[src/rtl/mult_sched_if.sv]
// mult_sched_if: bundle of the requester, response and shared-multiplier
// signals of the mult_sched block.
//   slave  : view taken by mult_sched (accepts requests, drives multiplier
//            operands, returns responses).
//   master : view taken by the requesters / multiplier environment.
// Signals:
//   reqN_valid/ready/x/y  request handshake and operands, port N
//   rspN_valid/ready/data response handshake and result, port N
//   mul_x/mul_y           operands to the shared multiplier
//   mul_w                 product from the shared multiplier (low WIDTH bits)
//   busy                  scheduler not idle
interface mult_sched_if #(
    parameter int WIDTH = 32
);
    logic             req0_valid;
    logic             req0_ready;
    logic [WIDTH-1:0] req0_x;
    logic [WIDTH-1:0] req0_y;
    logic             req1_valid;
    logic             req1_ready;
    logic [WIDTH-1:0] req1_x;
    logic [WIDTH-1:0] req1_y;
    logic [WIDTH-1:0] mul_x;
    logic [WIDTH-1:0] mul_y;
    logic [WIDTH-1:0] mul_w;
    logic             rsp0_valid;
    logic             rsp0_ready;
    logic [WIDTH-1:0] rsp0_data;
    logic             rsp1_valid;
    logic             rsp1_ready;
    logic [WIDTH-1:0] rsp1_data;
    logic             busy;

    modport slave (
        input  req0_valid, req0_x, req0_y,
        input  req1_valid, req1_x, req1_y,
        input  mul_w, rsp0_ready, rsp1_ready,
        output req0_ready, req1_ready,
        output mul_x, mul_y,
        output rsp0_valid, rsp0_data, rsp1_valid, rsp1_data,
        output busy
    );

    modport master (
        output req0_valid, req0_x, req0_y,
        output req1_valid, req1_x, req1_y,
        output mul_w, rsp0_ready, rsp1_ready,
        input  req0_ready, req1_ready,
        input  mul_x, mul_y,
        input  rsp0_valid, rsp0_data, rsp1_valid, rsp1_data,
        input  busy
    );
endinterface

[src/rtl/mult_sched.sv]
// mult_sched: two-port round-robin scheduler in front of a single shared
// multiplier. One operation in flight; operands are held on mul_x/mul_y for
// LATENCY cycles, then mul_w is captured and returned to the owning port.
// Ports:
//   clk    rising-edge clock
//   rst_n  asynchronous active-low reset
//   bus    mult_sched_if.slave (request, response and multiplier signals)
module mult_sched #(
    parameter int WIDTH   = 32,
    parameter int LATENCY = 3
) (
    input logic        clk,
    input logic        rst_n,
    mult_sched_if.slave bus
);
    // Counter only ever holds LATENCY-1 .. 0.
    localparam int              CW       = (LATENCY > 1) ? $clog2(LATENCY) : 1;
    localparam logic [CW-1:0]   CNT_INIT = CW'(LATENCY - 1);

    typedef enum logic [1:0] {IDLE, BUSY, DONE} state_t;

    state_t           state, state_next;
    logic [CW-1:0]    cnt;
    logic             owner;
    logic             last_grant;
    logic             grant;
    logic             accept;
    logic [1:0]       req_valid;
    logic [1:0]       rsp_ready;
    logic [WIDTH-1:0] op_x, op_y, result;

    assign req_valid = {bus.req1_valid, bus.req0_valid};
    assign rsp_ready = {bus.rsp1_ready, bus.rsp0_ready};

    always_ff @(posedge clk or negedge rst_n) begin
        if (!rst_n) state <= IDLE;
        else        state <= state_next;
    end

    always_comb begin
        state_next = state;
        accept     = 1'b0;
        // Contention goes to the port that did not win last time.
        case (req_valid)
            2'b10:   grant = 1'b1;
            2'b11:   grant = ~last_grant;
            default: grant = 1'b0;
        endcase
        case (state)
            IDLE: if (|req_valid) begin
                accept     = 1'b1;
                state_next = BUSY;
            end
            BUSY: if (cnt == '0) state_next = DONE;
            DONE: if (rsp_ready[owner]) state_next = IDLE;
            default: state_next = IDLE;
        endcase
    end

    always_ff @(posedge clk or negedge rst_n) begin
        if (!rst_n) begin
            cnt        <= '0;
            owner      <= 1'b0;
            last_grant <= 1'b1;   // port 0 wins the first contention
            op_x       <= '0;
            op_y       <= '0;
            result     <= '0;
        end else if (accept) begin
            op_x       <= grant ? bus.req1_x : bus.req0_x;
            op_y       <= grant ? bus.req1_y : bus.req0_y;
            owner      <= grant;
            last_grant <= grant;
            cnt        <= CNT_INIT;
        end else if (state == BUSY) begin
            if (cnt != '0) cnt    <= cnt - 1'b1;
            else           result <= bus.mul_w;
        end
    end

    assign bus.req0_ready = accept & ~grant;
    assign bus.req1_ready = accept &  grant;
    assign bus.mul_x      = op_x;
    assign bus.mul_y      = op_y;
    assign bus.rsp0_valid = (state == DONE) & ~owner;
    assign bus.rsp1_valid = (state == DONE) &  owner;
    // Data is shared; only the valid tells which port it belongs to.
    assign bus.rsp0_data  = result;
    assign bus.rsp1_data  = result;
    assign bus.busy       = (state != IDLE);
endmodule

[src/flat_wrapper.sv]
// flat-port wrapper written by rule: the top's interface ports become plain ports
module mult_sched_flat 
#(
    parameter int WIDTH   = 32,
    parameter int LATENCY = 3
)
  (clk, rst_n, bus_req0_valid, bus_req0_x, bus_req0_y, bus_req1_valid, bus_req1_x, bus_req1_y, bus_mul_w, bus_rsp0_ready, bus_rsp1_ready, bus_req0_ready, bus_req1_ready, bus_mul_x, bus_mul_y, bus_rsp0_valid, bus_rsp0_data, bus_rsp1_valid, bus_rsp1_data, bus_busy);
  mult_sched_if #(.WIDTH(WIDTH)) bus_i ();
  input logic clk;
  input logic rst_n;
  input wire logic [$bits(bus_i.req0_valid)-1:0] bus_req0_valid;
  input wire logic [$bits(bus_i.req0_x)-1:0] bus_req0_x;
  input wire logic [$bits(bus_i.req0_y)-1:0] bus_req0_y;
  input wire logic [$bits(bus_i.req1_valid)-1:0] bus_req1_valid;
  input wire logic [$bits(bus_i.req1_x)-1:0] bus_req1_x;
  input wire logic [$bits(bus_i.req1_y)-1:0] bus_req1_y;
  input wire logic [$bits(bus_i.mul_w)-1:0] bus_mul_w;
  input wire logic [$bits(bus_i.rsp0_ready)-1:0] bus_rsp0_ready;
  input wire logic [$bits(bus_i.rsp1_ready)-1:0] bus_rsp1_ready;
  output wire logic [$bits(bus_i.req0_ready)-1:0] bus_req0_ready;
  output wire logic [$bits(bus_i.req1_ready)-1:0] bus_req1_ready;
  output wire logic [$bits(bus_i.mul_x)-1:0] bus_mul_x;
  output wire logic [$bits(bus_i.mul_y)-1:0] bus_mul_y;
  output wire logic [$bits(bus_i.rsp0_valid)-1:0] bus_rsp0_valid;
  output wire logic [$bits(bus_i.rsp0_data)-1:0] bus_rsp0_data;
  output wire logic [$bits(bus_i.rsp1_valid)-1:0] bus_rsp1_valid;
  output wire logic [$bits(bus_i.rsp1_data)-1:0] bus_rsp1_data;
  output wire logic [$bits(bus_i.busy)-1:0] bus_busy;
  assign bus_i.req0_valid = bus_req0_valid;
  assign bus_i.req0_x = bus_req0_x;
  assign bus_i.req0_y = bus_req0_y;
  assign bus_i.req1_valid = bus_req1_valid;
  assign bus_i.req1_x = bus_req1_x;
  assign bus_i.req1_y = bus_req1_y;
  assign bus_i.mul_w = bus_mul_w;
  assign bus_i.rsp0_ready = bus_rsp0_ready;
  assign bus_i.rsp1_ready = bus_rsp1_ready;
  assign bus_req0_ready = bus_i.req0_ready;
  assign bus_req1_ready = bus_i.req1_ready;
  assign bus_mul_x = bus_i.mul_x;
  assign bus_mul_y = bus_i.mul_y;
  assign bus_rsp0_valid = bus_i.rsp0_valid;
  assign bus_rsp0_data = bus_i.rsp0_data;
  assign bus_rsp1_valid = bus_i.rsp1_valid;
  assign bus_rsp1_data = bus_i.rsp1_data;
  assign bus_busy = bus_i.busy;
  mult_sched #(.WIDTH(WIDTH), .LATENCY(LATENCY)) u_core (.clk(clk), .rst_n(rst_n), .bus(bus_i));
endmodule
[config.mk]
export PLATFORM = ihp-sg13g2
export DESIGN_NAME = mult_sched_flat
export DESIGN_NICKNAME = d
export VERILOG_FILES = /design/src/rtl/mult_sched_if.sv /design/src/rtl/mult_sched.sv /design/src/flat_wrapper.sv
export SDC_FILE = /design/constraint.sdc
export NUM_CORES = 1
export LEC_CHECK = 0
export BUFFER_PORTS_ARGS = -buffer_cell sg13g2_buf_2
export CAP_MARGIN = 20
export CORE_MARGIN = 20
export CORE_UTILIZATION = 52
export CTS_CLUSTER_SIZE = 4
export DETAILED_ROUTE_END_ITERATION = 16
export PLACE_DENSITY = 0.89
export SYNTH_ARGS = -nofsm -noshare
export SYNTH_HDL_FRONTEND = slang
export SYNTH_SLANG_ARGS = --single-unit
[constraint.sdc]
create_clock -name clk -period 2.49 [get_ports clk]
set_input_delay 0.498 -clock clk [delete_from_list [all_inputs] [get_ports clk]]
set_output_delay 0.498 -clock clk [all_outputs]
set_load 0.05 [all_outputs]
==> impl_summary.md, run 1 <==
Run status
The run finished, with violations left. The checks that failed: fanout limit.

Final layout
The final net count is 1000. The library cell used most frequently in the layout, excluding fill and tap cells, is buf_2. The antenna diode count is 0.

The total non-filler cell area in the finished layout is between 0.01 and 0.015 sq mm. From synthesis to final layout, the design area changed by 26.4%. Leaving out fill and tap cells, the most frequent cells in the layout are 299 x buf_2, 128 x nand4_1, 102 x dfrbpq_1. The filler-free cell count of the finished design is 842.

Cells fill approximately two thirds of the core in the end. Cells with a size suffix above 1 make up about two fifths of the layout.

Logic synthesis
After Yosys synthesis, XOR and XNOR cells account for 0% of the synthesized area. The number of different library cells used by synthesis comes to 24. The post-synthesis share of cell area spent on and, or, nand and nor gates is 22.1%. The synthesized design contains between 100 and 150 register bits. By area, the combinational part of the netlist is dominated by simple AND/OR/NAND/NOR gates. Sequential cells were found to cover approximately half of the synthesized design area. The cell area that synthesis handed to floorplanning was approximately 0.0097 sq mm.

For this run, the number of Yosys warnings is 1. The synthesized netlist devotes under 10% of its cell area to compound gates. The cell count after synthesis came out at ~510. The number of nets in the synthesized netlist is between 600 and 700. Measured against the total synthesized area, the mux share comes to 6.34%. The mean post-synth cell area is about 19 sq um.

Power and ir drop
The power spent charging and discharging nets is around 3.6 mW. The completed layout was analyzed and its total power is just under 9 mW. The ratio of total power to cell area is about 710 mW/mm^2. The cell-internal power is around 5.0 mW. Net switching is around two fifths of the power.

The worst-case IR drop observed on VDD is around 7.9 mV. The relative contribution of sequential cells to total power is ~42%. In this run, the combinational gates consume 47.5% of the power.

The power share of the clock group is 10.4%. The analysis attributes to cell leakage a power of between 400 and 500 nW.

Die
~300 I/O pins were placed. The area enclosed by the die boundary is between 0.03 and 0.04 sq mm. The number of placement rows is 35. The region available for standard cell placement spans 0.0180 sq mm.

The well tap count is 0. Once the floorplan was initialized, standard cells occupied between 50% and 60% of the core. In this run the vertical extent of the chip is about 180 microns. Measured along the x axis, the die boundary spans 177 microns.

Setup path
The worst setup path endpoint is u_core.bus.mul_x[16]$_DFFE_PN0P_. In this design, the critical path's most frequently occurring cell is buf_1. The number of cells on the worst reg-to-reg path is 8. Traced cell by cell, the critical path runs through nor2_2, buf_1, buf_1, buf_1, buf_1, buf_1, nand4_1, nand3_1.

The element type at the critical path start is a flip-flop. The worst reg2reg path endpoint is u_core.bus.mul_x[16]$_DFFE_PN0P_. For flop-to-flop paths, the worst setup slack is between 700 and 800 ps. The slowest stage of the critical path belongs to the cell dfrbpq_1. The critical-path maximum fanout is 8. The worst setup path is of the reg -> reg kind.

The data required time at the worst endpoint is around 2700 ps. The largest single stage delay on the critical path is 210 ps. The endpoint kind of the worst setup timing path is a flip-flop. In this run the worst setup path begins at u_core.state[1]$_DFFE_PN0P_.

The worst register-to-register path begins at u_core.state[1]$_DFFE_PN0P_. STA puts the critical path data arrival time at 1970 ps.

Timing
The max-slew headroom at the worst pin is between 90% and 100%. The minimum clock period after layout is roughly 1800 ps. After layout, the worst setup slack is 727 ps.

The max-slew violation count is 0. In the final timing run, aggregate negative setup slack is 0 ps. The max-fanout violation count is 1. Between clock sinks in the finished design, the worst skew comes to between 3 and 4 ps. The final number of setup-violating endpoints is 0.

Static timing analysis puts the maximum clock frequency at 567 MHz. The worst-margin pin slew is roughly 230 ps. The final number of hold-violating endpoints is 0. The worst hold slack after final layout is 322 ps. Dividing the final minimum period by the clock period gives 70.8%. Setup repair after global routing left no endpoint under its margin.

Clock network
The hold buffer count at CTS is 0. The buffers inserted during post-CTS setup optimization is 0. The longest clock path from root to sink contains 2 buffers. Post-CTS repair changed the size of 0 cells.

The cell at the root of the clock tree is buf_4. The total CTS buffers is 17. The worst-skew pair later-pin latency is 330 ps. The H-tree depth reported by CTS is 4. TritonCTS built the clock tree. The clock sink count is just over 100. After clock tree synthesis, the clock-pin slew on the worst setup and hold paths is 40 ps.

GRT
After global routing the overflow that remains totals 0. The initial antenna violation count was 0. The maximum number of pins on one net before global-route repair is 17.

The global router's overall resource usage is 11.4%. The first global-routing pass estimated 39.6 mm of wire. The via count of the first global-routing pass is approximately 5300.

Drt
After detailed routing, the number of remaining DRC violations is 0. The average vias per placed instance is between 6 and 7. The final routed wirelength across all metal layers is ~27 mm.

The number of detailed-route iterations in the first pass is 4. The number of vias in the routed layout is 5344. The final antenna-violating net count is 0. The first routing iteration left 370 violations.

After detailed routing, the average wire length per cell comes to around 32 microns.

Placed design
The placed instance count is a little over 800. At the end of routability-driven placement, the weighted congestion stood at approximately 0.63. OpenSTA, run right after detailed placement, puts the worst setup slack at between 700 and 800 ps. The post-placement cell area is roughly 0.012 sq mm. Input and output buffers added on the ports amount to about 300. The detailed placer's ending HPWL is between 20 and 25 mm.

Flow run
The tool flagged a number of max-cap violations equal to 0.

Min path
The number of cells traversed by the worst hold path is 2. The min-delay analysis places its worst path in the category reg -> reg.
## per-layer routing
| metal | wire [microns] | vias up | global-route usage, % |
|---|---|---|---|
| Metal5 | 0 | - | 0.0113 |
| Metal2 | 12900 | 2526 | 27.3 |
| Metal1 | - | 2641 | - |
| Metal4 | 893 | 0 | 0.146 |
| Metal3 | 13400 | 177 | 19.0 |
## registers in the layout (all words and copies together), names as in the netlist
signal	count
u_core.cnt	2
u_core.last_grant	1
u_core.bus.mul_y	32
u_core.bus.mul_x	32
u_core.owner	1
u_core.bus.rsp0_data	32
u_core.state	2
## power by group through the flow
stage / combinational, mW / clock (mW) / sequential [mW]
final: 4.12 / 0.899 / 3.66
after global routing: 4.31 / 0.974 / 3.71
after CTS: 4.10 / 0.915 / 3.66
after detailed placement: 4.09 / 0 / 3.67
after global placement: 4.03 / 0 / 3.65
after floorplan: 2.18 / 0 / 4.80
## critical path, delay by kind of cell (launching register included)
kind	cells	cell delay [ps]
buffers and inverters	5	1000
AND/OR/NAND/NOR	3	420
flip-flops	1	210
## Yosys cell counts
| cell type | number | share of area [%] |
|---|---|---|
| nand3_1 | 64 | 6.0 |
| mux2_1 | 34 | 6.3 |
| buf_8 | 19 | 4.6 |
| nor2_2 | 2 | 0.22 |
| nor2b_2 | 1 | 0.13 |
| inv_1 | 1 | 0.056 |
| nor2_1 | 3 | 0.22 |
| o21ai_1 | 67 | 6.2 |
| and2_1 | 1 | 0.093 |
| and3_2 | 1 | 0.13 |
| nand4_1 | 128 | 14 |
| buf_2 | 28 | 2.6 |
| a21o_1 | 2 | 0.26 |
| buf_1 | 37 | 2.8 |
| dfrbpq_1 | 102 | 51 |
| nand2b_2 | 2 | 0.30 |
| buf_16 | 6 | 2.8 |
| and3_1 | 1 | 0.13 |
| nand2_2 | 1 | 0.11 |
| nand2b_1 | 2 | 0.19 |
| buf_4 | 5 | 0.75 |
| nand2_1 | 2 | 0.15 |
| inv_8 | 1 | 0.19 |
| nor2b_1 | 1 | 0.093 |
## worst min-delay path by stage
stage | from | to
detailed placement | u_core.cnt[1]$_DFFE_PN0P_ | u_core.cnt[1]$_DFFE_PN0P_
finish | u_core.cnt[1]$_DFFE_PN0P_ | u_core.cnt[1]$_DFFE_PN0P_
CTS | u_core.cnt[1]$_DFFE_PN0P_ | u_core.cnt[1]$_DFFE_PN0P_
global placement | u_core.cnt[1]$_DFFE_PN0P_ | u_core.cnt[1]$_DFFE_PN0P_
floorplan | u_core.cnt[1]$_DFFE_PN0P_ | u_core.cnt[1]$_DFFE_PN0P_
global route | bus_mul_w[28] | u_core.bus.rsp0_data[28]$_DFFE_PN0P_
## layout make-up
type                            count  area, sq um
Clock inverter                     10         54.4
Clock buffer                       17          392
Timing Repair Buffer              399         3440
Inverter                            2         23.6
Multi-Input combinational cell    312         3400
Fill cell                         819         5730
Sequential cell                   102         5000
## logic make-up (layout without fill, tap and decap cells)
kind of cell           Yosys count  count (layout)
AND/OR/NAND/NOR                209             209
flip-flops                     102             102
AO/OA/AOI/OAI                   69              69
multiplexers                    34              34
buffers and inverters           97             428
No activity file was read; power rests on OpenSTA's default activity.
==> run 2, diff against run 1 <==
--- a/config.mk
+++ b/config.mk
@@ -8,10 +8,10 @@
 export BUFFER_PORTS_ARGS = -buffer_cell sg13g2_buf_2
 export CAP_MARGIN = 20
 export CORE_MARGIN = 20
-export CORE_UTILIZATION = 52
+export CORE_UTILIZATION = 43
 export CTS_CLUSTER_SIZE = 4
 export DETAILED_ROUTE_END_ITERATION = 16
-export PLACE_DENSITY = 0.89
+export PLACE_DENSITY = 0.78
 export SYNTH_ARGS = -nofsm -noshare
 export SYNTH_HDL_FRONTEND = slang
 export SYNTH_SLANG_ARGS = --single-unit
==> constraint.sdc (replaced) <==
create_clock -name clk -period 1.6 [get_ports clk]
set_input_delay 0.32 -clock clk [delete_from_list [all_inputs] [get_ports clk]]
set_output_delay 0.32 -clock clk [all_outputs]
set_load 0.05 [all_outputs]
==> run 2 against run 1 <==
Against the previous run:
- the flow still finishes with violations (fanout limit)
- critical path depth decreased by 5
- largest power group unchanged
- global-route usage fell by 1.4 points
- clock skew rose by 1.2 ps
- first-iteration DRC count fell by 13%
- total power grew 66%
- count of clock-buffer cells in the layout unchanged
==> impl_summary.md, run 2 (synthesis gave the netlist of run 1 again) <==
Run status
Run status: complete, but fails checks (unchanged). Failing checks: fanout limit (unchanged).

Drt
The DRC marker count from the first detailed-route iteration is 322 (was 370). The number of detailed-route iterations in the first pass is 6 (was 4). The routed wirelength normalized by instance count came to 32.3 microns (about the same). The final antenna-violating net count is 0 (unchanged). The number of vias in the routed layout was 5135 (was 5344). The final routed wirelength across all metal layers is 27.5 mm (was 27.2 mm). The average vias per placed instance is 6.04 (was 6.35). The DRC violation count after routing came to 0 (unchanged).

Power and ir drop
The leakage component of the power is 677 nW (was 459 nW). The total power consumption of the routed design was 14.4 mW (was 8.68 mW). The ratio of total power to cell area was 1130 mW/mm^2 (was 705 mW/mm^2).

The worst voltage drop across the vdd grid was 12.6 mV (was 7.95 mV).

GRT
The global routing usage on Metal3 is 17.9% (was 19.0%). The initial antenna violation count was 0 (unchanged). The leftover overflow at the end of global routing was 0 (unchanged). The via count of the first global-routing pass is 5517 (was 5336). The wire length of the first global-routing pass came to 40.7 mm (was 39.6 mm). The maximum number of pins on one net before global-route repair was 17 (unchanged). The global router's overall resource usage is 9.94% (was 11.4%). The fraction of Metal2 tracks used by global routing is 22.2% (was 27.3%).

The global routing Metal4 resource utilization came to 0.0371% (was 0.146%). The routing layer with the top usage in global route was Metal2 (unchanged).

Placed design
The placer congestion estimate is 0.632 (was 0.631). The detailed placer's ending HPWL is 22.9 mm (about the same). The post-placement cell area is 0.0120 sq mm (was 0.0119 sq mm). The number of port buffers is 298 (unchanged). The pre-CTS worst setup slack was 230 ps (was 703 ps).

Clock network
The clock-pin slew on the worst setup and hold paths is 30 ps (was 40 ps). The cell at the root of the clock tree is buf_8 (was buf_4). The largest buffer count on any clock path came to 2 (unchanged).

The clock sink count is 102 (unchanged). The buffers inserted during post-CTS setup optimization is 0 (unchanged). The worst-skew pair later-pin latency was 290 ps (was 330 ps).

The H-tree depth reported by CTS is 4 (unchanged). The CTS tree is built (unchanged). The post-cts sizing count is 0 (unchanged).

The total CTS buffers is 17 (unchanged). The hold buffer count at CTS came to 0 (unchanged).

Die
The number of placement rows is 39 (was 35). The starting utilization of the core area is 43.9% (was 54.0%). The horizontal die dimension came to 190 microns (was 177 microns).

The I/O pin count is 299 (unchanged). The placeable core region came to 0.0221 sq mm (was 0.0180 sq mm). The die extent in y is 190 microns (was 177 microns). The area enclosed by the die boundary is 0.0363 sq mm (was 0.0313 sq mm). The well tap count is 0 (unchanged).

Setup path
The element type at the critical path start is a flip-flop (unchanged). The flop-to-flop setup slack is 300 ps (was 730 ps). The critical-path maximum fanout was 8 (unchanged). The worst reg2reg path endpoint is u_core.bus.mul_y[7]$_DFFE_PN0P_ (was u_core.bus.mul_x[16]$_DFFE_PN0P_). The number of cells on the worst reg-to-reg path is 6 (was 8). The critical path class is reg -> out (was reg -> reg). The endpoint kind of the worst setup timing path is a primary output (was flip-flop).

The start of the worst register-to-register path is u_core.state[1]$_DFFE_PN0P_ (unchanged). The timing startpoint of the critical path is u_core.state[1]$_DFFE_PN0P_ (unchanged). The worst setup path endpoint is bus_req1_ready (was u_core.bus.mul_x[16]$_DFFE_PN0P_). The critical path arrival is 1130 ps (was 1970 ps). The data required time at the worst endpoint is 1280 ps (was 2700 ps).

Min path
The worst min-delay path class is in -> reg (was reg -> reg). The number of cells traversed by the worst hold path is 3 (was 2).

Timing
The clock tree skew after final layout is 4.62 ps (was 3.45 ps). The upper clock frequency limit is between 600 and 700 MHz. The worst-margin pin slew was 281 ps (was 231 ps).

Setup repair after global routing missed its margin: false (unchanged). The final number of setup-violating endpoints is 0 (unchanged). The least setup slack across all paths after layout was 150 ps (was 727 ps). The final number of hold-violating endpoints is 0 (unchanged). Dividing the final minimum period by the clock period gives 90.6%.

The max-slew violation count is 0 (unchanged). The accumulated negative setup slack is 0 ps (unchanged). The max-fanout violation count is 1 (unchanged).

After layout, the minimum clock period comes to 1450 ps. The max-slew headroom at the worst pin was 88.8% (was 90.8%).

Final layout
The antenna diode count is 0 (unchanged). The total non-filler cell area in the finished layout came to 0.0128 sq mm (was 0.0123 sq mm). The combined flip-flop and latch cell area is 0.00500 sq mm (unchanged).

Most frequent cells in the layout: 305 x buf_2, 128 x nand4_1, 102 x dfrbpq_1 (was 299 x buf_2, 128 x nand4_1, 102 x dfrbpq_1). The area of the multi-input gates is 0.00340 sq mm (unchanged). The count of fill cells added during filler insertion is 1204 (was 819). The layout overhead on the synthesized area is 31.3% (was 26.4%). The final net count is 1008 (was 1000). The share of cells above drive strength 1 is 39.3% (was 38.5%). The leading cell type in the layout, fill and taps excluded was buf_2 (unchanged).

Flow run
The count of maximum capacitance violations came to 0 (unchanged).
==> run 2: cell count changes in the layout (fill, tap and decap cells not counted) <==
cell,change
buf_1,-2
buf_16,+16
buf_2,+6
buf_4,+1
buf_8,-13
==> run 2: layout make-up <==
cell class | instances | share of cell area (%)
sequential | 102 | 39.1
timing repair buffer | 407 | 27.8
multi-input combinational | 312 | 26.6
clock buffer | 17 | 5.87
clock inverter | 10 | 0.426
inverter | 2 | 0.185
==> run 2: metal layers <==
layer   vias to the layer above  routed length, microns
Metal1                     2664                       -
Metal2                     2354                   12700
Metal3                      117                   14200
Metal4                        0                     587
Metal5                        -                       0
==> run 2: how the worst min path moves through the flow <==
stage,from,end,slack (ps)
floorplan,u_core.cnt[1]$_DFFE_PN0P_,u_core.cnt[1]$_DFFE_PN0P_,280
global placement,u_core.cnt[1]$_DFFE_PN0P_,u_core.cnt[1]$_DFFE_PN0P_,300
detailed placement,u_core.cnt[1]$_DFFE_PN0P_,u_core.cnt[1]$_DFFE_PN0P_,300
CTS,bus_req1_x[0],u_core.bus.mul_x[0]$_DFFE_PN0P_,190
global route,bus_mul_w[25],u_core.bus.rsp0_data[25]$_DFFE_PN0P_,190
finish,bus_req1_x[0],u_core.bus.mul_x[0]$_DFFE_PN0P_,210
==> run 2: through the flow <==
stage,instances,utilization (%),hold WS [ps]
5_1_grt,850,57.7,193
3_5_place_dp,823,54.1,300
3_3_place_gp,823,54.1,301
2_1_floorplan,511,-,282
6_report,850,57.7,212
4_1_cts,850,57.7,189
==> run 2: critical path, stage by stage (launching register included) <==
cell	delay, ps
dfrbpq_1	200
nor2_2	250
and3_2	230
buf_2	160
==> run 2: report_power, final <==
| group | switching, mW | internal (mW) |
|---|---|---|
| sequential | 0.479 | 5.18 |
| clock | 0.763 | 1.51 |
| combinational | 4.49 | 1.95 |
==> run 3, diff against run 2 <==
--- a/config.mk
+++ b/config.mk
@@ -7,7 +7,8 @@
 export LEC_CHECK = 0
 export BUFFER_PORTS_ARGS = -buffer_cell sg13g2_buf_2
 export CAP_MARGIN = 20
-export CORE_MARGIN = 20
+export CORE_ASPECT_RATIO = 0.7
+export CORE_MARGIN = 24
 export CORE_UTILIZATION = 43
 export CTS_CLUSTER_SIZE = 4
 export DETAILED_ROUTE_END_ITERATION = 16
==> run 3 against run 2 <==
Against the previous run:
- the run still ends with fanout limit unresolved
- total power increased by 0.94%
- count of clock-buffer cells in the layout did not move
- global-route usage about the same
- design area rose by 0.27%
- final cell count is 1.3% higher
- wire length grew 11%
- clock power about the same
- non-clock buffer count rose by 11
- critical endpoint unchanged
==> impl_summary.md, run 3 (synthesis gave the netlist of run 1 again) <==
GRT
The initial antenna violation count is 0 (unchanged). The wire length of the first global-routing pass came to 44.1 mm (was 40.7 mm). The via count of the first global-routing pass is 5704 (was 5517). The leftover overflow at the end of global routing came to 0 (unchanged).

The global router's overall resource usage came to 9.90% (was 9.94%). The maximum number of pins on one net before global-route repair is 17 (unchanged).

Clock network
The hold buffer count at CTS is 0 (unchanged). The largest buffer count on any clock path is 2 (unchanged). The buffers inserted during post-CTS setup optimization is 0 (unchanged). The clock sink count is 102 (unchanged). The worst-skew pair later-pin latency is 300 ps (was 290 ps). The H-tree depth reported by CTS is 4 (unchanged).

The clock-pin slew on the worst setup and hold paths was 30 ps (about the same). The total CTS buffers is 17 (unchanged). The CTS tree is built (unchanged). The cell at the root of the clock tree is buf_8 (unchanged).

Setup path
The slowest stage cell on the critical path is dfrbpq_1 (was nor2_2). The most used cell along the critical path is buf_2. The critical path class is reg -> out (unchanged).

The largest incremental delay on the critical path is 210 ps (was 250 ps). The element type at the critical path start is a flip-flop (unchanged). The cell family contributing the most delay on the critical path is simple AND/OR/NAND/NOR gates (unchanged). Crit path cell chain: nor2_2, buf_2, and3_2, buf_2 (was nor2_2, and3_2, buf_2). The endpoint kind of the worst setup timing path was a primary output (unchanged).

The critical path arrival is 1140 ps (was 1130 ps). The critical-path maximum fanout came to 7 (was 8). The flop-to-flop setup slack is 340 ps (was 300 ps). The count of buffer and inverter cells on the critical path came to 2 (was 1). The data required time at the worst endpoint is 1280 ps (about the same).

Drt
The final antenna-violating net count came to 0 (unchanged). The DRC violation count after routing is 0 (unchanged). The number of vias in the routed layout is 5493 (was 5135). The average vias per placed instance is 6.38 (was 6.04).

The number of detailed-route iterations in the first pass is 5 (was 6). The final routed wirelength across all metal layers came to 30.4 mm (was 27.5 mm). The DRC marker count from the first detailed-route iteration is 554 (was 322). The routed wirelength normalized by instance count was 35.3 microns (was 32.3 microns).

Final layout
The share of cells above drive strength 1 is 38.4% (was 39.3%). The leading cell type in the layout, fill and taps excluded is buf_2 (unchanged). The antenna diode count is 0 (unchanged). Most frequent cells in the layout: 306 x buf_2, 128 x nand4_1, 112 x buf_1 (was 305 x buf_2, 128 x nand4_1, 102 x dfrbpq_1). The final net count is 1019 (was 1008). The layout overhead on the synthesized area is 31.6% (was 31.3%).

Timing
The minimum clock period after layout was 1460 ps (was 1450 ps). The final number of setup-violating endpoints is 0 (unchanged). The max-slew violation count was 0 (unchanged). The upper clock frequency limit came to 684 MHz (was 690 MHz). The worst-margin pin slew is 313 ps (was 281 ps). The accumulated negative setup slack is 0 ps (unchanged). The final number of hold-violating endpoints is 0 (unchanged). The clock tree skew after final layout was 3.02 ps (was 4.62 ps).

The max-slew headroom at the worst pin is 87.5% (was 88.8%). The least setup slack across all paths after layout came to 138 ps (was 150 ps). The ratio of final minimum period to clock period came to 91.4% (was 90.6%). The max-fanout violation count is 1 (unchanged). Setup repair after global routing missed its margin: false (unchanged).

Flow run
The count of maximum capacitance violations was 0 (unchanged).

Die
The placeable core region is 0.0217 sq mm (was 0.0221 sq mm). The area enclosed by the die boundary came to 0.0396 sq mm (was 0.0363 sq mm). The I/O pin count is 299 (unchanged). The horizontal die dimension is 228 microns (was 190 microns). The number of placement rows is 32 (was 39). The starting utilization of the core area was 44.8% (was 43.9%). The well tap count is 0 (unchanged). The die extent in y was 174 microns (was 190 microns).

Run status
Run status: complete, but fails checks (unchanged). Failing checks: fanout limit (unchanged).

Min path
The worst min-delay path class is in -> reg (unchanged).

Placed design
The placer congestion estimate is 0.616 (was 0.632). The pre-CTS worst setup slack was 248 ps (was 230 ps). The detailed placer's ending HPWL is 25.8 mm (was 22.9 mm). The number of port buffers is 298 (unchanged).

Power and ir drop
The leakage component of the power is 657 nW (was 677 nW). The worst voltage drop across the vdd grid was 9.21 mV (was 12.6 mV). The ratio of total power to cell area was 1130 mW/mm^2 (about the same).
[run 3: cell types whose count changed in the layout (fill, tap and decap cells not counted), sizes merged]
| cell | before | now |
|---|---|---|
| buf | 424 | 435 |
[run 3: path summary, 6_finish.rpt]
kind,from,cells after the start,endpoint
min,bus_req1_y[11],3,u_core.bus.mul_y[11]$_DFFE_PN0P_
max in group asynchronous,rst_n,3,u_core.bus.rsp0_data[18]$_DFFE_PN0P_
max reg2reg,u_core.state[1]$_DFFE_PN0P_,6,u_core.bus.mul_x[17]$_DFFE_PN0P_
max,u_core.state[1]$_DFFE_PN0P_,4,bus_req1_ready
min in group asynchronous,rst_n,2,u_core.bus.mul_y[7]$_DFFE_PN0P_
min reg2reg,u_core.cnt[1]$_DFFE_PN0P_,2,u_core.cnt[1]$_DFFE_PN0P_
[run 3: final cells by class]
cell class	count	area (sq um)
inverters	2	23.6
multi-input cells	312	3400
flip-flops and latches	102	5000
clock inverters	10	54.4
repair buffers	418	3590
fillers	1124	8910
clock buffers	17	749
[run 3: repair_timing]
item	CTS	global route
setup endpoints to repair	0	1
hold endpoints to repair	0	0
resized for setup	0	1
[run 3: metrics by stage]
step	cells	total power, mW	hold slack [ps]	util, %	instance area [sq um]
finish	861	14.5	213	59.0	12800
global route	861	15.1	187	59.0	12800
CTS	861	14.6	195	59.0	12800
detailed placement	834	12.2	302	55.3	12000
global placement	834	12.1	292	55.3	12000
floorplan	511	10.9	282	-	9730
[run 3: power breakdown]
group          switching, mW  internal, mW
clock network          0.765          1.51
registers              0.521          5.18
logic                   4.57          1.96
[run 3: worst min-delay path, cell delays in order]
cell and delay [ps]:
buf_2 60, nand4_1 40, nand3_1 60
[run 3: per-layer routing]
| metal | vias to the layer above | global-route usage [%] | wire (microns) |
|---|---|---|---|
| Metal1 | 2672 | - | - |
| Metal2 | 2585 | 25.4 | 16300 |
| Metal3 | 228 | 15.0 | 13100 |
| Metal4 | 8 | 0.186 | 943 |
| Metal5 | - | 0 | 98 |
